[src/rtl/dp_job_sequencer_pkg.sv]
// Shared definitions for the DP job sequencer: default widths, the
// traceback timeout default and the controller state encoding.
package dp_job_sequencer_pkg;

  localparam int BP_WIDTH_DEF   = 2;
  localparam int LOG_N_DEF      = 7;
  localparam int TB_TIMEOUT_DEF = 65535;

  typedef enum logic [2:0] {
    ST_IDLE     = 3'd0,
    ST_NEWSEQ   = 3'd1,
    ST_LOAD_S   = 3'd2,
    ST_STREAM_T = 3'd3,
    ST_WAIT_TB  = 3'd4,
    ST_ACK      = 3'd5
  } seq_state_e;

endpackage

[src/rtl/dp_seq_fifo2.sv]
// Two-entry registered FIFO carrying reference bases toward the DP array.
// A push into a full FIFO is accepted only when a pop happens the same cycle.
module dp_seq_fifo2 #(
  parameter int W = 2
) (
  input  logic         clk,
  input  logic         rst_i,
  input  logic         push_i,
  input  logic         pop_i,
  input  logic [W-1:0] wdata_i,
  output logic [W-1:0] rdata_o,
  output logic         full_o,
  output logic         empty_o,
  output logic [1:0]   count_o
);

  logic [W-1:0] mem_q [2];
  logic         wr_ptr_q;
  logic         rd_ptr_q;
  logic [1:0]   cnt_q;
  logic         do_push;
  logic         do_pop;

  assign do_pop  = pop_i && (cnt_q != 2'd0);
  assign do_push = push_i && ((cnt_q != 2'd2) || do_pop);

  // Storage, pointers and occupancy
  always_ff @(posedge clk or posedge rst_i) begin
    if (rst_i) begin
      mem_q[0] <= '0;
      mem_q[1] <= '0;
      wr_ptr_q <= 1'b0;
      rd_ptr_q <= 1'b0;
      cnt_q    <= 2'd0;
    end else begin
      if (do_push) begin
        mem_q[wr_ptr_q] <= wdata_i;
        wr_ptr_q        <= ~wr_ptr_q;
      end
      if (do_pop) rd_ptr_q <= ~rd_ptr_q;
      cnt_q <= cnt_q + {1'b0, do_push} - {1'b0, do_pop};
    end
  end

  assign rdata_o = mem_q[rd_ptr_q];
  assign full_o  = (cnt_q == 2'd2);
  assign empty_o = (cnt_q == 2'd0);
  assign count_o = cnt_q;

endmodule

[src/rtl/dp_job_sequencer.sv]
// Runs one alignment job on the DP + traceback top: new_seq pulse, query
// load, reference streaming under DP backpressure, traceback wait with
// alignment-beat counting, then ack and a done/err completion pulse.
module dp_job_sequencer
  import dp_job_sequencer_pkg::*;
#(
  parameter int BP_WIDTH   = BP_WIDTH_DEF,
  parameter int LOG_N      = LOG_N_DEF,
  parameter int ADDR_W     = 16,
  parameter int CNT_W      = 16,
  parameter int TB_TIMEOUT = TB_TIMEOUT_DEF
) (
  input  logic                clk,
  input  logic                reset_i,
  input  logic                job_start,
  input  logic [LOG_N:0]      s_len,
  input  logic [ADDR_W-1:0]   t_len,
  output logic                job_busy,
  output logic                job_done,
  output logic                job_err,
  output logic [CNT_W-1:0]    aln_count,
  output logic [ADDR_W-1:0]   s_rd_addr,
  output logic                s_rd_en,
  input  logic [BP_WIDTH-1:0] s_rd_data,
  output logic [ADDR_W-1:0]   t_rd_addr,
  output logic                t_rd_en,
  input  logic [BP_WIDTH-1:0] t_rd_data,
  output logic [BP_WIDTH-1:0] dp_S,
  output logic                dp_s_update,
  output logic [BP_WIDTH-1:0] dp_T,
  output logic                dp_valid,
  output logic                dp_new_seq,
  output logic [LOG_N-1:0]    dp_PE_end,
  input  logic                dp_busy,
  output logic                dp_ack,
  input  logic                tb_done,
  input  logic                tb_aln_valid
);

  localparam int TMO_W = (TB_TIMEOUT > 1) ? $clog2(TB_TIMEOUT + 1) : 1;
  localparam logic [LOG_N:0] S_MAX = (LOG_N + 1)'(1) << LOG_N;

  seq_state_e          state_q, state_d;
  logic [LOG_N:0]      s_len_q;
  logic [ADDR_W-1:0]   t_len_q;
  logic [LOG_N-1:0]    pe_end_q;
  logic [ADDR_W-1:0]   s_addr_q;
  logic [ADDR_W-1:0]   t_addr_q;
  logic [ADDR_W-1:0]   t_xfer_q;
  logic                s_upd_q;
  logic                t_out_q;
  logic [TMO_W-1:0]    tmo_q;
  logic [CNT_W-1:0]    aln_q;
  logic                err_flag_q;
  logic                job_busy_q;
  logic                job_done_q;
  logic                job_err_q;

  logic                start_ok, len_bad, tmo_hit, t_pop, t_room;
  logic                s_rd_en_c, t_rd_en_c, new_seq_c, ack_c;
  logic [BP_WIDTH-1:0] t_head;
  logic                t_full, t_empty;
  logic [1:0]          t_cnt;

  // A start arriving with a completion pulse belongs to the finishing job's
  // handshake window and is dropped rather than queued.
  assign start_ok = job_start && (state_q == ST_IDLE) && !job_done_q && !job_err_q;
  assign len_bad  = (s_len == '0) || (s_len > S_MAX) || (t_len == '0);
  assign tmo_hit  = (tmo_q == TMO_W'(TB_TIMEOUT - 1));
  assign t_pop    = (state_q == ST_STREAM_T) && !t_empty && !dp_busy;
  // Occupancy is taken after this cycle's pop so a steady stream needs no bubbles.
  assign t_room   = !(t_full && !t_pop) &&
                    (({1'b0, t_cnt} + {2'b00, t_out_q} - {2'b00, t_pop}) < 3'd2);

  dp_seq_fifo2 #(.W(BP_WIDTH)) u_t_fifo (
    .clk     (clk),
    .rst_i   (reset_i),
    .push_i  (t_out_q),
    .pop_i   (t_pop),
    .wdata_i (t_rd_data),
    .rdata_o (t_head),
    .full_o  (t_full),
    .empty_o (t_empty),
    .count_o (t_cnt)
  );

  // State register
  always_ff @(posedge clk or posedge reset_i) begin
    if (reset_i) state_q <= ST_IDLE;
    else         state_q <= state_d;
  end

  // Next-state and per-state strobes
  always_comb begin
    state_d   = state_q;
    s_rd_en_c = 1'b0;
    t_rd_en_c = 1'b0;
    new_seq_c = 1'b0;
    ack_c     = 1'b0;
    unique case (state_q)
      ST_IDLE:     if (start_ok && !len_bad) state_d = ST_NEWSEQ;
      ST_NEWSEQ: begin
        new_seq_c = 1'b1;
        state_d   = ST_LOAD_S;
      end
      ST_LOAD_S: begin
        s_rd_en_c = (s_addr_q < ADDR_W'(s_len_q));
        if (s_upd_q && (s_addr_q == ADDR_W'(s_len_q))) state_d = ST_STREAM_T;
      end
      ST_STREAM_T: begin
        t_rd_en_c = (t_addr_q < t_len_q) && t_room;
        if (t_pop && (t_xfer_q == t_len_q - ADDR_W'(1))) state_d = ST_WAIT_TB;
      end
      ST_WAIT_TB:  if (tb_done || tmo_hit) state_d = ST_ACK;
      ST_ACK: begin
        ack_c   = 1'b1;
        state_d = ST_IDLE;
      end
      default:     state_d = ST_IDLE;
    endcase
  end

  // Job bookkeeping: lengths, address/beat counters, timeout, alignment count
  always_ff @(posedge clk or posedge reset_i) begin
    if (reset_i) begin
      s_len_q    <= '0;
      t_len_q    <= '0;
      pe_end_q   <= '0;
      s_addr_q   <= '0;
      t_addr_q   <= '0;
      t_xfer_q   <= '0;
      s_upd_q    <= 1'b0;
      t_out_q    <= 1'b0;
      tmo_q      <= '0;
      aln_q      <= '0;
      err_flag_q <= 1'b0;
      job_busy_q <= 1'b0;
      job_done_q <= 1'b0;
      job_err_q  <= 1'b0;
    end else begin
      job_done_q <= 1'b0;
      job_err_q  <= 1'b0;
      s_upd_q    <= s_rd_en_c;
      t_out_q    <= t_rd_en_c;
      if (s_rd_en_c) s_addr_q <= s_addr_q + ADDR_W'(1);
      if (t_rd_en_c) t_addr_q <= t_addr_q + ADDR_W'(1);
      if (t_pop)     t_xfer_q <= t_xfer_q + ADDR_W'(1);
      if (start_ok) begin
        if (len_bad) begin
          job_err_q <= 1'b1;
        end else begin
          s_len_q    <= s_len;
          t_len_q    <= t_len;
          pe_end_q   <= LOG_N'(s_len - (LOG_N + 1)'(1));
          s_addr_q   <= '0;
          t_addr_q   <= '0;
          t_xfer_q   <= '0;
          tmo_q      <= '0;
          aln_q      <= '0;
          err_flag_q <= 1'b0;
          job_busy_q <= 1'b1;
        end
      end
      if (state_q == ST_WAIT_TB) begin
        tmo_q <= tmo_q + TMO_W'(1);
        if (tb_aln_valid && (aln_q != '1)) aln_q <= aln_q + CNT_W'(1);
        if (tmo_hit && !tb_done) err_flag_q <= 1'b1;
      end
      if (state_q == ST_ACK) begin
        job_busy_q <= 1'b0;
        job_done_q <= !err_flag_q;
        job_err_q  <= err_flag_q;
        pe_end_q   <= '0;
      end
    end
  end

  assign job_busy    = job_busy_q;
  assign job_done    = job_done_q;
  assign job_err     = job_err_q;
  assign aln_count   = aln_q;
  assign s_rd_en     = s_rd_en_c;
  assign s_rd_addr   = s_rd_en_c ? s_addr_q : '0;
  assign t_rd_en     = t_rd_en_c;
  assign t_rd_addr   = t_rd_en_c ? t_addr_q : '0;
  assign dp_S        = s_upd_q ? s_rd_data : '0;
  assign dp_s_update = s_upd_q;
  assign dp_T        = t_empty ? '0 : t_head;
  assign dp_valid    = !t_empty;
  assign dp_new_seq  = new_seq_c;
  assign dp_PE_end   = pe_end_q;
  assign dp_ack      = ack_c;

endmodule

[config.mk]
export PLATFORM = ihp-sg13g2
export DESIGN_NAME = dp_job_sequencer
export DESIGN_NICKNAME = d
export VERILOG_FILES = /design/src/rtl/dp_job_sequencer_pkg.sv /design/src/rtl/dp_seq_fifo2.sv /design/src/rtl/dp_job_sequencer.sv
export SDC_FILE = /design/constraint.sdc
export NUM_CORES = 1
export LEC_CHECK = 0
export ABC_AREA = 1
export BUFFER_PORTS_ARGS = -buffer_cell sg13g2_buf_2
export CORE_ASPECT_RATIO = 0.9
export CORE_MARGIN = 20
export CORE_UTILIZATION = 58
export DETAILED_ROUTE_END_ITERATION = 8
export PLACE_DENSITY_LB_ADDON = 0.2
export SKIP_CTS_REPAIR_TIMING = 1
export SKIP_LAST_GASP = 1
export SLEW_MARGIN = 20
export SYNTH_ARGS = -nofsm -noshare
export SYNTH_HDL_FRONTEND = slang
export SYNTH_SLANG_ARGS = --single-unit
[constraint.sdc]
create_clock -name clk -period 3.2 [get_ports clk]
set_clock_uncertainty 0.15 [all_clocks]
set_input_delay 0.32 -clock clk [delete_from_list [all_inputs] [get_ports clk]]
set_output_delay 0.32 -clock clk [all_outputs]
set_load 0.005 [all_outputs]
==> metrics, run 1 <==
Mapped Area=12100 sq um; CP max FO=6; storage element area=6270 sq um; core area=20100 sq um; CTS sink count=128; row count=35; WHS=0.0121 ns; leakage power=436 nW; vias in the first global route=6148; via count=6203; fillers=843; setup TNS=0 ns; largest net degree at the start of global routing=17; clk slew on worst S/H paths=0.02 ns; ANT nets after route=0; most frequent cells in the layout=inv_1 (128), dfrbpq_1 (128), nor2_1 (126), nand2_1 (100), buf_2 (94); die height=177 microns; synth top area cells=dfrbpq_1 (52%), nor2_1 (7.6%), nand2_1 (6.0%), inv_1 (5.8%), o21ai_1 (4.7%); area delta synth->final=23.7%; wire length of the first global-routing pass=40200 microns; share of post-route cells with drive strength above 1=0.167; Distinct cells, synth=29; Num CTS Buffers=49; Pre-Repair DR Iteration Count=5; clock tree buffer depth=3; crit path time final=2.83 ns; dpl hpwl=19000 microns; Layout Cell Area excl Fill=14900 sq um; Slew Limit Fails=0; top cell type's share of synthesized area=0.520; run status=finished with violations; Synth Area per Inst=14.7 sq um; Slew @ Worst Pin=0.364 ns; endpoints failing setup=0; max-fanout violation count=1; worst min path class=primary input to register; DRC Markers=0; sequential share of the synthesized area=0.520; CTS tree=built; crit path launch type=register; antenna violations before repair=0; Finished Layout Cells=1009; Syn Inst Count=819; Crit. End Element=register; DRT Metal2 WL=13900 microns; top layer in use=Metal5; sequential power share=0.477; worst skew pair latency=0.37 ns; Max Clk Rate=0.354 GHz; Internal Power=4.65 mW; Yosys Warn Count=1; I/O Buffers=93; Slew headroom=0.855; clock group share of total power=0.339; failing checks=fanout limit; Synth area leader=dfrbpq_1; Logic pwr share=0.184; CTS Root Cell=buf_8; Metal4 WL post-DR=1090 microns; I/O Pins=102; DP Area=13100 sq um; Initial Util=0.601; worst hold path depth=2; Synth Flop Type=dfrbpq_1; multi-input combinational cell area=4870 sq um; gr usage total=0.102; # Taps=0; sw frac=0.239; DIE AREA=34000 sq um; routed length on Metal3=10500 microns; Antenna Cells=0; final hold vios=0; PwrDens=410 nW/um^2; Psw=1.46 mW; CP arrival=2.91 ns; fin worst setup slack=0.372 ns; DRT iter0 DRCs=384; placer congestion estimate=0.551; setup slack at placement=0.435 ns; H-tree Lvls=5; Die X-Extent=192 microns; Data required, critical path=3.28 ns; fin crit share=0.884; placed cells=941; Routed WL=25500 microns; vias per cell=6.15; path depth of the worst reg2reg path=26; routed len/inst=25.2 microns; crit path kind=register to register; max-cap violations=0; post-synthesis register bit count=128; fin nets=1045; VDD IR-drop max=5.49 mV; unrepaired setup endpoints after global routing=no; grt ovf=0
-- final timing paths --
kind,start,end,slack (ns)
setup reg to reg,state_q[1],t_xfer_q[15],0.37
hold reg to reg,err_flag_q,job_done,0.10
setup / recovery,state_q[1],t_xfer_q[15],0.37
min in group asynchronous,reset_i,aln_count[5],0.12
hold / removal,t_len[1],t_len_q[1],0.01
max in group asynchronous,reset_i,t_addr_q[5],1.87
-- flip-flops by register name (all words and copies together) (netlist names) --
register / flops
dp_PE_end: 7
job_busy: 1
s_addr_q: 16
err_flag_q: 1
u_t_fifo.count_o: 2
u_t_fifo.rd_ptr_q: 1
tmo_q: 16
dp_s_update: 1
t_out_q: 1
job_done: 1
u_t_fifo.mem_q: 4
t_xfer_q: 16
u_t_fifo.wr_ptr_q: 1
s_len_q: 8
t_len_q: 16
aln_count: 16
job_err: 1
state_q: 3
t_addr_q: 16
-- area by class of cell --
class	instances	area share
Multi-Input combinational cell	533	0.326
Clock buffer	49	0.101
Sequential cell	128	0.420
Tie cell	8	0.00389
Inverter	133	0.0493
Timing Repair Buffer	158	0.0998
-- worst max-delay path: stages (launching register included) --
cell and delay, ns:
dfrbpq_1 0.23, inv_2 0.07, nor3_2 0.14, nand3b_1 0.32, nor2_2 0.18, nand2_1 0.12, nor2_2 0.11, nand2_2 0.07
nor2_2 0.09, nand2_1 0.06, inv_1 0.07, nand2_1 0.06, inv_1 0.06, nand2_1 0.07, inv_2 0.05, nand2_1 0.09
nor2_2 0.11, nand2_2 0.08, nor2_2 0.08, nand2_1 0.06, inv_1 0.07, nand2_1 0.08, inv_2 0.05, nand2_1 0.07
inv_1 0.05, nor2_1 0.04, nor3_1 0.08
-- logic make-up (layout without fill, tap and decap cells) --
| group | after synthesis | count (layout) | synth area share |
|---|---|---|---|
| AOI/OAI and AO/OA | 114 | 114 | 0.0899 |
| xor gates and xnor gates | 33 | 33 | 0.0397 |
| buffers and inverters | 157 | 340 | 0.0761 |
| DFF | 128 | 128 | 0.520 |
| muxes | 7 | 7 | 0.0105 |
| other | 1 | 8 | 0.000601 |
| and+or+nand+nor | 379 | 379 | 0.264 |
-- Yosys cell counts (all sizes together) (4+ instances only) --
cell    instances
a21o            7
a21oi          32
a22oi          11
and3            5
buf            24
dfrbpq        128
inv           133
mux2            7
nand2         104
nand2b          7
nand3          18
nand3b          4
nand4          15
nor2          136
nor2b          22
nor3           54
nor4           13
o21ai          63
xnor2          29
xor2            4
-- power by group through the flow --
stage	Sequential, mW	Combinational (mW)	Clock, mW
floorplan	2.88	0.751	0
finish	2.92	1.12	2.08
CTS	2.92	1.10	2.08
global route	2.95	1.26	2.16
detailed placement	2.93	1.08	0
global placement	2.92	1.03	0
-- metal layers --
metal,track usage,vias up
Metal2,0.269,2877
Metal1,-,3109
Metal5,0,-
Metal3,0.151,215
Metal4,0.00132,2
-- per-stage QoR --
stage / util / total power, mW
6_report: 0.744 / 6.12
5_1_grt: 0.744 / 6.37
4_1_cts: 0.729 / 6.10
3_5_place_dp: 0.654 / 4.00
3_3_place_gp: 0.654 / 3.95
2_1_floorplan: - / 3.63
Power figures use the tool's default switching activity.
==> run 2, diff against run 1 <==
Settings changed: BUFFER_PORTS_ARGS -buffer_cell sg13g2_buf_2 to unset, CORE_UTILIZATION 58 to 60, DONT_BUFFER_PORTS set to 1.
==> metrics, run 2 (synthesized netlist as in run 1, its figures left out) <==
run status=finished with violations (unchanged); failing checks=hold timing, fanout limit (was fanout limit); Slew headroom=0.829 (was 0.855); slowest cell on the critical path=nand3b_1 (unchanged); Die X-Extent=189 microns (was 192 microns); most frequent cells in the layout=inv_1 (128), dfrbpq_1 (128), nor2_1 (126), nand2_1 (100), o21ai_1 (63) (was inv_1 (128), dfrbpq_1 (128), nor2_1 (126), nand2_1 (100), buf_2 (94)); final hold vios=1 (was 0); max-cap violations=0 (unchanged); endpoints failing setup=0 (unchanged); DRT iter0 DRCs=277 (was 384); max-fanout violation count=1 (unchanged); core area=19200 sq um (was 20100 sq um); PwrDens=422 nW/um^2 (was 410 nW/um^2); Data required, critical path=3.30 ns (was 3.28 ns); setup TNS=0 ns (unchanged); CTS tree=built (unchanged); clock tree buffer depth=3 (unchanged); r2r setup slk=0.44 ns (was 0.37 ns); Setup crit end=t_addr_q[14] (was t_xfer_q[15]); dpl hpwl=17700 microns (was 19000 microns); row count=34 (was 35); placer congestion estimate=0.538 (was 0.551); Routed WL=23400 microns (was 25500 microns); cell count along the critical path=15 (was 26); Top cell by count, worst path=nor3_2 (was nand2_1); Layout Cell Area excl Fill=14200 sq um (was 14900 sq um); crit path time final=2.76 ns (was 2.83 ns); setup slack at placement=0.509 ns (was 0.435 ns); Slew @ Worst Pin=0.430 ns (was 0.364 ns); gr usage total=0.0925 (was 0.102); routed len/inst=25.4 microns (was 25.2 microns); Antenna Cells=0 (unchanged); Metal4 WL post-DR=439 microns (was 1090 microns); CP bufs+invs=1 (was 7); H-tree Lvls=5 (unchanged); CP arrival=2.86 ns (was 2.91 ns); die height=175 microns (was 177 microns); CTS sink count=128 (unchanged); Initial Util=0.629 (was 0.601); crit path kind=register to register (unchanged); WHS=-0.00324 ns (was 0.0121 ns); DP Area=12200 sq um (was 13100 sq um); # Taps=0 (unchanged); VDD IR-drop max=4.65 mV (was 5.49 mV); DIE AREA=33100 sq um (was 34000 sq um); Pre-Repair DR Iteration Count=4 (was 5); unrepaired setup endpoints after global routing=no (unchanged); worst flop-to-flop path startpoint=state_q[1] (unchanged); Slew Limit Fails=0 (unchanged); I/O Pins=102 (unchanged); fillers=814 (was 843); routed length on Metal3=10500 microns (about the same); crit path launch type=register (unchanged); I/O Buffers=0 (was 93); Max Clk Rate=0.362 GHz (was 0.354 GHz); fin crit share=0.863 (was 0.884); vias in the first global route=5473 (was 6148); DRT Metal2 WL=12400 microns (was 13900 microns); slowest stage delay, CP=0.32 ns (about the same); CP max FO=6 (unchanged); worst min path class=primary input to register (unchanged); fin worst setup slack=0.439 ns (was 0.372 ns); largest net degree at the start of global routing=17 (unchanged); grt ovf=0 (unchanged); share of post-route cells with drive strength above 1=0.0803 (was 0.167); wire length of the first global-routing pass=35900 microns (was 40200 microns); Num CTS Buffers=49 (unchanged); antenna violations before repair=0 (unchanged); leakage power=415 nW (was 436 nW); cell family with most CP delay=simple AND/OR/NAND/NOR gates (unchanged); Crit. End Element=register (unchanged); worst skew pair latency=0.37 ns (about the same); crit path cell chain=inv_2 -> nor3_2 -> nand3b_1 -> o21ai_1 -> nand2_2 -> nor3_2 -> nand4_1 -> nor3_2 -> nand3_1 -> nor3_2 -> nand3_1 -> nor3_2 -> nand3_1 -> nand2_1 -> nor2_2; area delta synth->final=17.6% (was 23.7%); ANT nets after route=0 (unchanged); vias per cell=6.08 (was 6.15); CTS Root Cell=buf_8 (unchanged); fin nets=957 (was 1045); path depth of the worst reg2reg path=15 (was 26); Setup crit start=state_q[1] (unchanged); Crit Reg-Reg Endpoint=t_addr_q[14] (was t_xfer_q[15]); via count=5597 (was 6203); clk slew on worst S/H paths=0.02 ns (about the same); DRC Markers=0 (unchanged)
run 2: layout make-up:
class | instances | area, sq um | area share
clock buffers | 49 | 1500 | 0.106
inverters | 133 | 737 | 0.0519
multi-input cells | 533 | 4870 | 0.343
flip-flops and latches | 128 | 6270 | 0.442
tie cells | 8 | 58.1 | 0.00409
repair buffers | 70 | 753 | 0.0530
run 2: per-layer routing:
| layer | vias to the layer above | part of all wire | track usage |
|---|---|---|---|
| Metal1 | 2934 | - | - |
| Metal4 | 0 | 0.019 | 0 |
| Metal5 | - | 0 | 0 |
| Metal2 | 2550 | 0.53 | 0.233 |
| Metal3 | 113 | 0.45 | 0.146 |
run 2: tightest hold or removal path: cells and delay by family:
family / cells / cell delay [ns]
buffers and inverters: 1 / 0.02
AOI/OAI and AO/OA: 1 / 0.04
and+or+nand+nor: 2 / 0.09
run 2: worst min path at each step:
stage                     from           end  slack [ns]  cells after the start
finish               job_start       job_err      -0.003                      4
global route          s_len[3]  dp_PE_end[4]       0.001                      3
CTS                   t_len[5]    t_len_q[5]       -0.12                      2
detailed placement  err_flag_q      job_done         0.1                      1
global placement    err_flag_q      job_done        0.09                      1
floorplan           err_flag_q      job_done        0.08                      1
run 2: through the flow:
step	util	cells	hold WS [ns]	power [mW]
after floorplan	-	826	0.0821	3.63
after global placement	0.638	845	0.0943	3.85
after detailed placement	0.638	845	0.0991	3.90
after CTS	0.717	894	-0.121	5.97
after global routing	0.740	921	0.00105	6.24
final	0.740	921	-0.00324	5.99
run 2: report_power, final:
part	switching [mW]	total [mW]	internal (mW)
Sequential	0.212	2.93	2.72
Combinational	0.599	0.993	0.393
Clock	0.593	2.07	1.48
Total	1.40	5.99	4.59
==> run 3, diff against run 2 <==
Settings changed: CORE_UTILIZATION 60 to 46.
==> metrics, run 3 (synthesized netlist as in run 1, its figures left out) <==
H-tree Lvls=5 (unchanged); DIE AREA=40800 sq um (was 33100 sq um); storage element area=6270 sq um (unchanged); DRC Markers=0 (unchanged); setup TNS=0 ns (unchanged); antenna violations before repair=0 (unchanged); worst skew pair latency=0.37 ns (about the same); grt ovf=0 (unchanged); multi-input combinational cell area=4870 sq um (unchanged); CTS tree=built (unchanged); crit path launch type=register (unchanged); vias per cell=6.17 (was 6.08); vias in the first global route=5599 (was 5473); Antenna Cells=0 (unchanged); routed length on Metal3=10900 microns (was 10500 microns); slowest stage delay, CP=0.34 ns (was 0.32 ns); core area=25100 sq um (was 19200 sq um); Slew @ Worst Pin=0.380 ns (was 0.430 ns); largest net degree at the start of global routing=17 (unchanged); max-cap violations=0 (unchanged); Data required, critical path=3.28 ns (was 3.30 ns); Pre-Repair DR Iteration Count=4 (unchanged); dpl hpwl=18900 microns (was 17700 microns); routed len/inst=26.6 microns (was 25.4 microns); WHS=0.0174 ns (was -0.00324 ns); PwrDens=423 nW/um^2 (was 422 nW/um^2); run status=finished with violations (unchanged); clock tree buffer depth=3 (unchanged); total power=6.02 mW (was 5.99 mW); final hold vios=0 (was 1); Metal4 WL post-DR=564 microns (was 439 microns); VDD IR-drop max=4.66 mV (was 4.65 mV); row count=39 (was 34); Num CTS Buffers=49 (unchanged); DRT Metal2 WL=13100 microns (was 12400 microns); via count=5691 (was 5597); Die X-Extent=211 microns (was 189 microns); Max Clk Rate=0.349 GHz (was 0.362 GHz); failing checks=fanout limit (was hold timing, fanout limit); Top cell by count, worst path=nand2_1 (was nor3_2); CTS sink count=128 (unchanged); fin nets=958 (was 957); final core occ=0.566 (was 0.740); die height=194 microns (was 175 microns); gr usage total=0.0799 (was 0.0925); share of post-route cells with drive strength above 1=0.0803 (about the same); slowest cell on the critical path=nand3b_1 (unchanged); ANT nets after route=0 (unchanged); crit path time final=2.86 ns (was 2.76 ns); Crit. End Element=register (unchanged); wire length of the first global-routing pass=37600 microns (was 35900 microns); Initial Util=0.480 (was 0.629); placed cells=845 (unchanged); cell family with most CP delay=simple AND/OR/NAND/NOR gates (unchanged); # Taps=0 (unchanged); fin crit share=0.895 (was 0.863); worst min path class=primary input to register (unchanged); max-fanout violation count=1 (unchanged); most frequent cells in the layout=inv_1 (128), dfrbpq_1 (128), nor2_1 (126), nand2_1 (100), o21ai_1 (63) (unchanged); clk slew on worst S/H paths=0.02 ns (about the same); DRT iter0 DRCs=291 (was 277); Slew Limit Fails=0 (unchanged); CTS Root Cell=buf_8 (unchanged); unrepaired setup endpoints after global routing=no (unchanged); placer congestion estimate=0.552 (was 0.538); CP max FO=6 (unchanged); CP bufs+invs=7 (was 1); fillers=1356 (was 814); I/O Pins=102 (unchanged); Finished Layout Cells=922 (was 921); I/O Buffers=0 (unchanged); Slew headroom=0.849 (was 0.829); CP arrival=2.95 ns (was 2.86 ns); Routed WL=24600 microns (was 23400 microns); crit path kind=register to register (unchanged); leakage power=768 nW (was 415 nW); endpoints failing setup=0 (unchanged); area delta synth->final=17.8% (was 17.6%)
## run 3: cell types whose count changed in the layout (fill, tap and decap cells not counted)
cell	before	now
dlygate4sd3_1	27	28
## run 3: path summary, 6_finish.rpt
path | start | end | slack (ns) | cells after the start
min in group asynchronous | reset_i | tmo_q[14] | 0.14 | 1
max in group asynchronous | reset_i | t_addr_q[3] | 1.99 | 4
max reg2reg | state_q[1] | t_xfer_q[15] | 0.34 | 26
min | s_len[6] | dp_PE_end[6] | 0.02 | 3
min reg2reg | err_flag_q | job_done | 0.12 | 1
max | state_q[1] | t_xfer_q[15] | 0.34 | 26
## run 3: cell type report
| class | instances | share of cell area |
|---|---|---|
| flip-flops and latches | 128 | 0.441 |
| multi-input cells | 533 | 0.343 |
| clock buffers | 49 | 0.106 |
| repair buffers | 71 | 0.0541 |
| inverters | 133 | 0.0518 |
| tie cells | 8 | 0.00409 |
## run 3: stage by stage
step           instance area (sq um)  worst slack (ns)
6_report                       14200             0.337
3_3_place_gp                   12200             0.596
2_1_floorplan                  12100             0.333
5_1_grt                        14200             0.139
4_1_cts                        13800             0.404
3_5_place_dp                   12200             0.437
## run 3: metal layers
| metal | track usage | vias to the layer above | share of wire |
|---|---|---|---|
| Metal1 | - | 2945 | - |
| Metal2 | 0.199 | 2631 | 0.53 |
| Metal3 | 0.129 | 115 | 0.44 |
| Metal4 | 0.000334 | 0 | 0.023 |
| Metal5 | 0 | - | 0 |
## run 3: worst register-to-register path, stage by stage (launching register included)
cell	delay, ns
dfrbpq_1	0.23
inv_2	0.07
nor3_2	0.18
nand3b_1	0.34
nor2_2	0.18
nand2_1	0.12
nor2_2	0.10
nand2_2	0.07
nor2_2	0.08
nand2_1	0.06
inv_1	0.06
nand2_1	0.05
inv_1	0.07
nand2_1	0.07
inv_2	0.05
nand2_1	0.09
nor2_2	0.11
nand2_2	0.08
nor2_2	0.09
nand2_1	0.06
inv_1	0.06
nand2_1	0.08
inv_2	0.05
nand2_1	0.07
inv_1	0.06
nor2_1	0.04
nor3_1	0.07
## run 3: power breakdown
part	switching, mW	internal (mW)
registers	0.216	2.72
clock network	0.589	1.48
logic	0.621	0.394
total	1.42	4.59
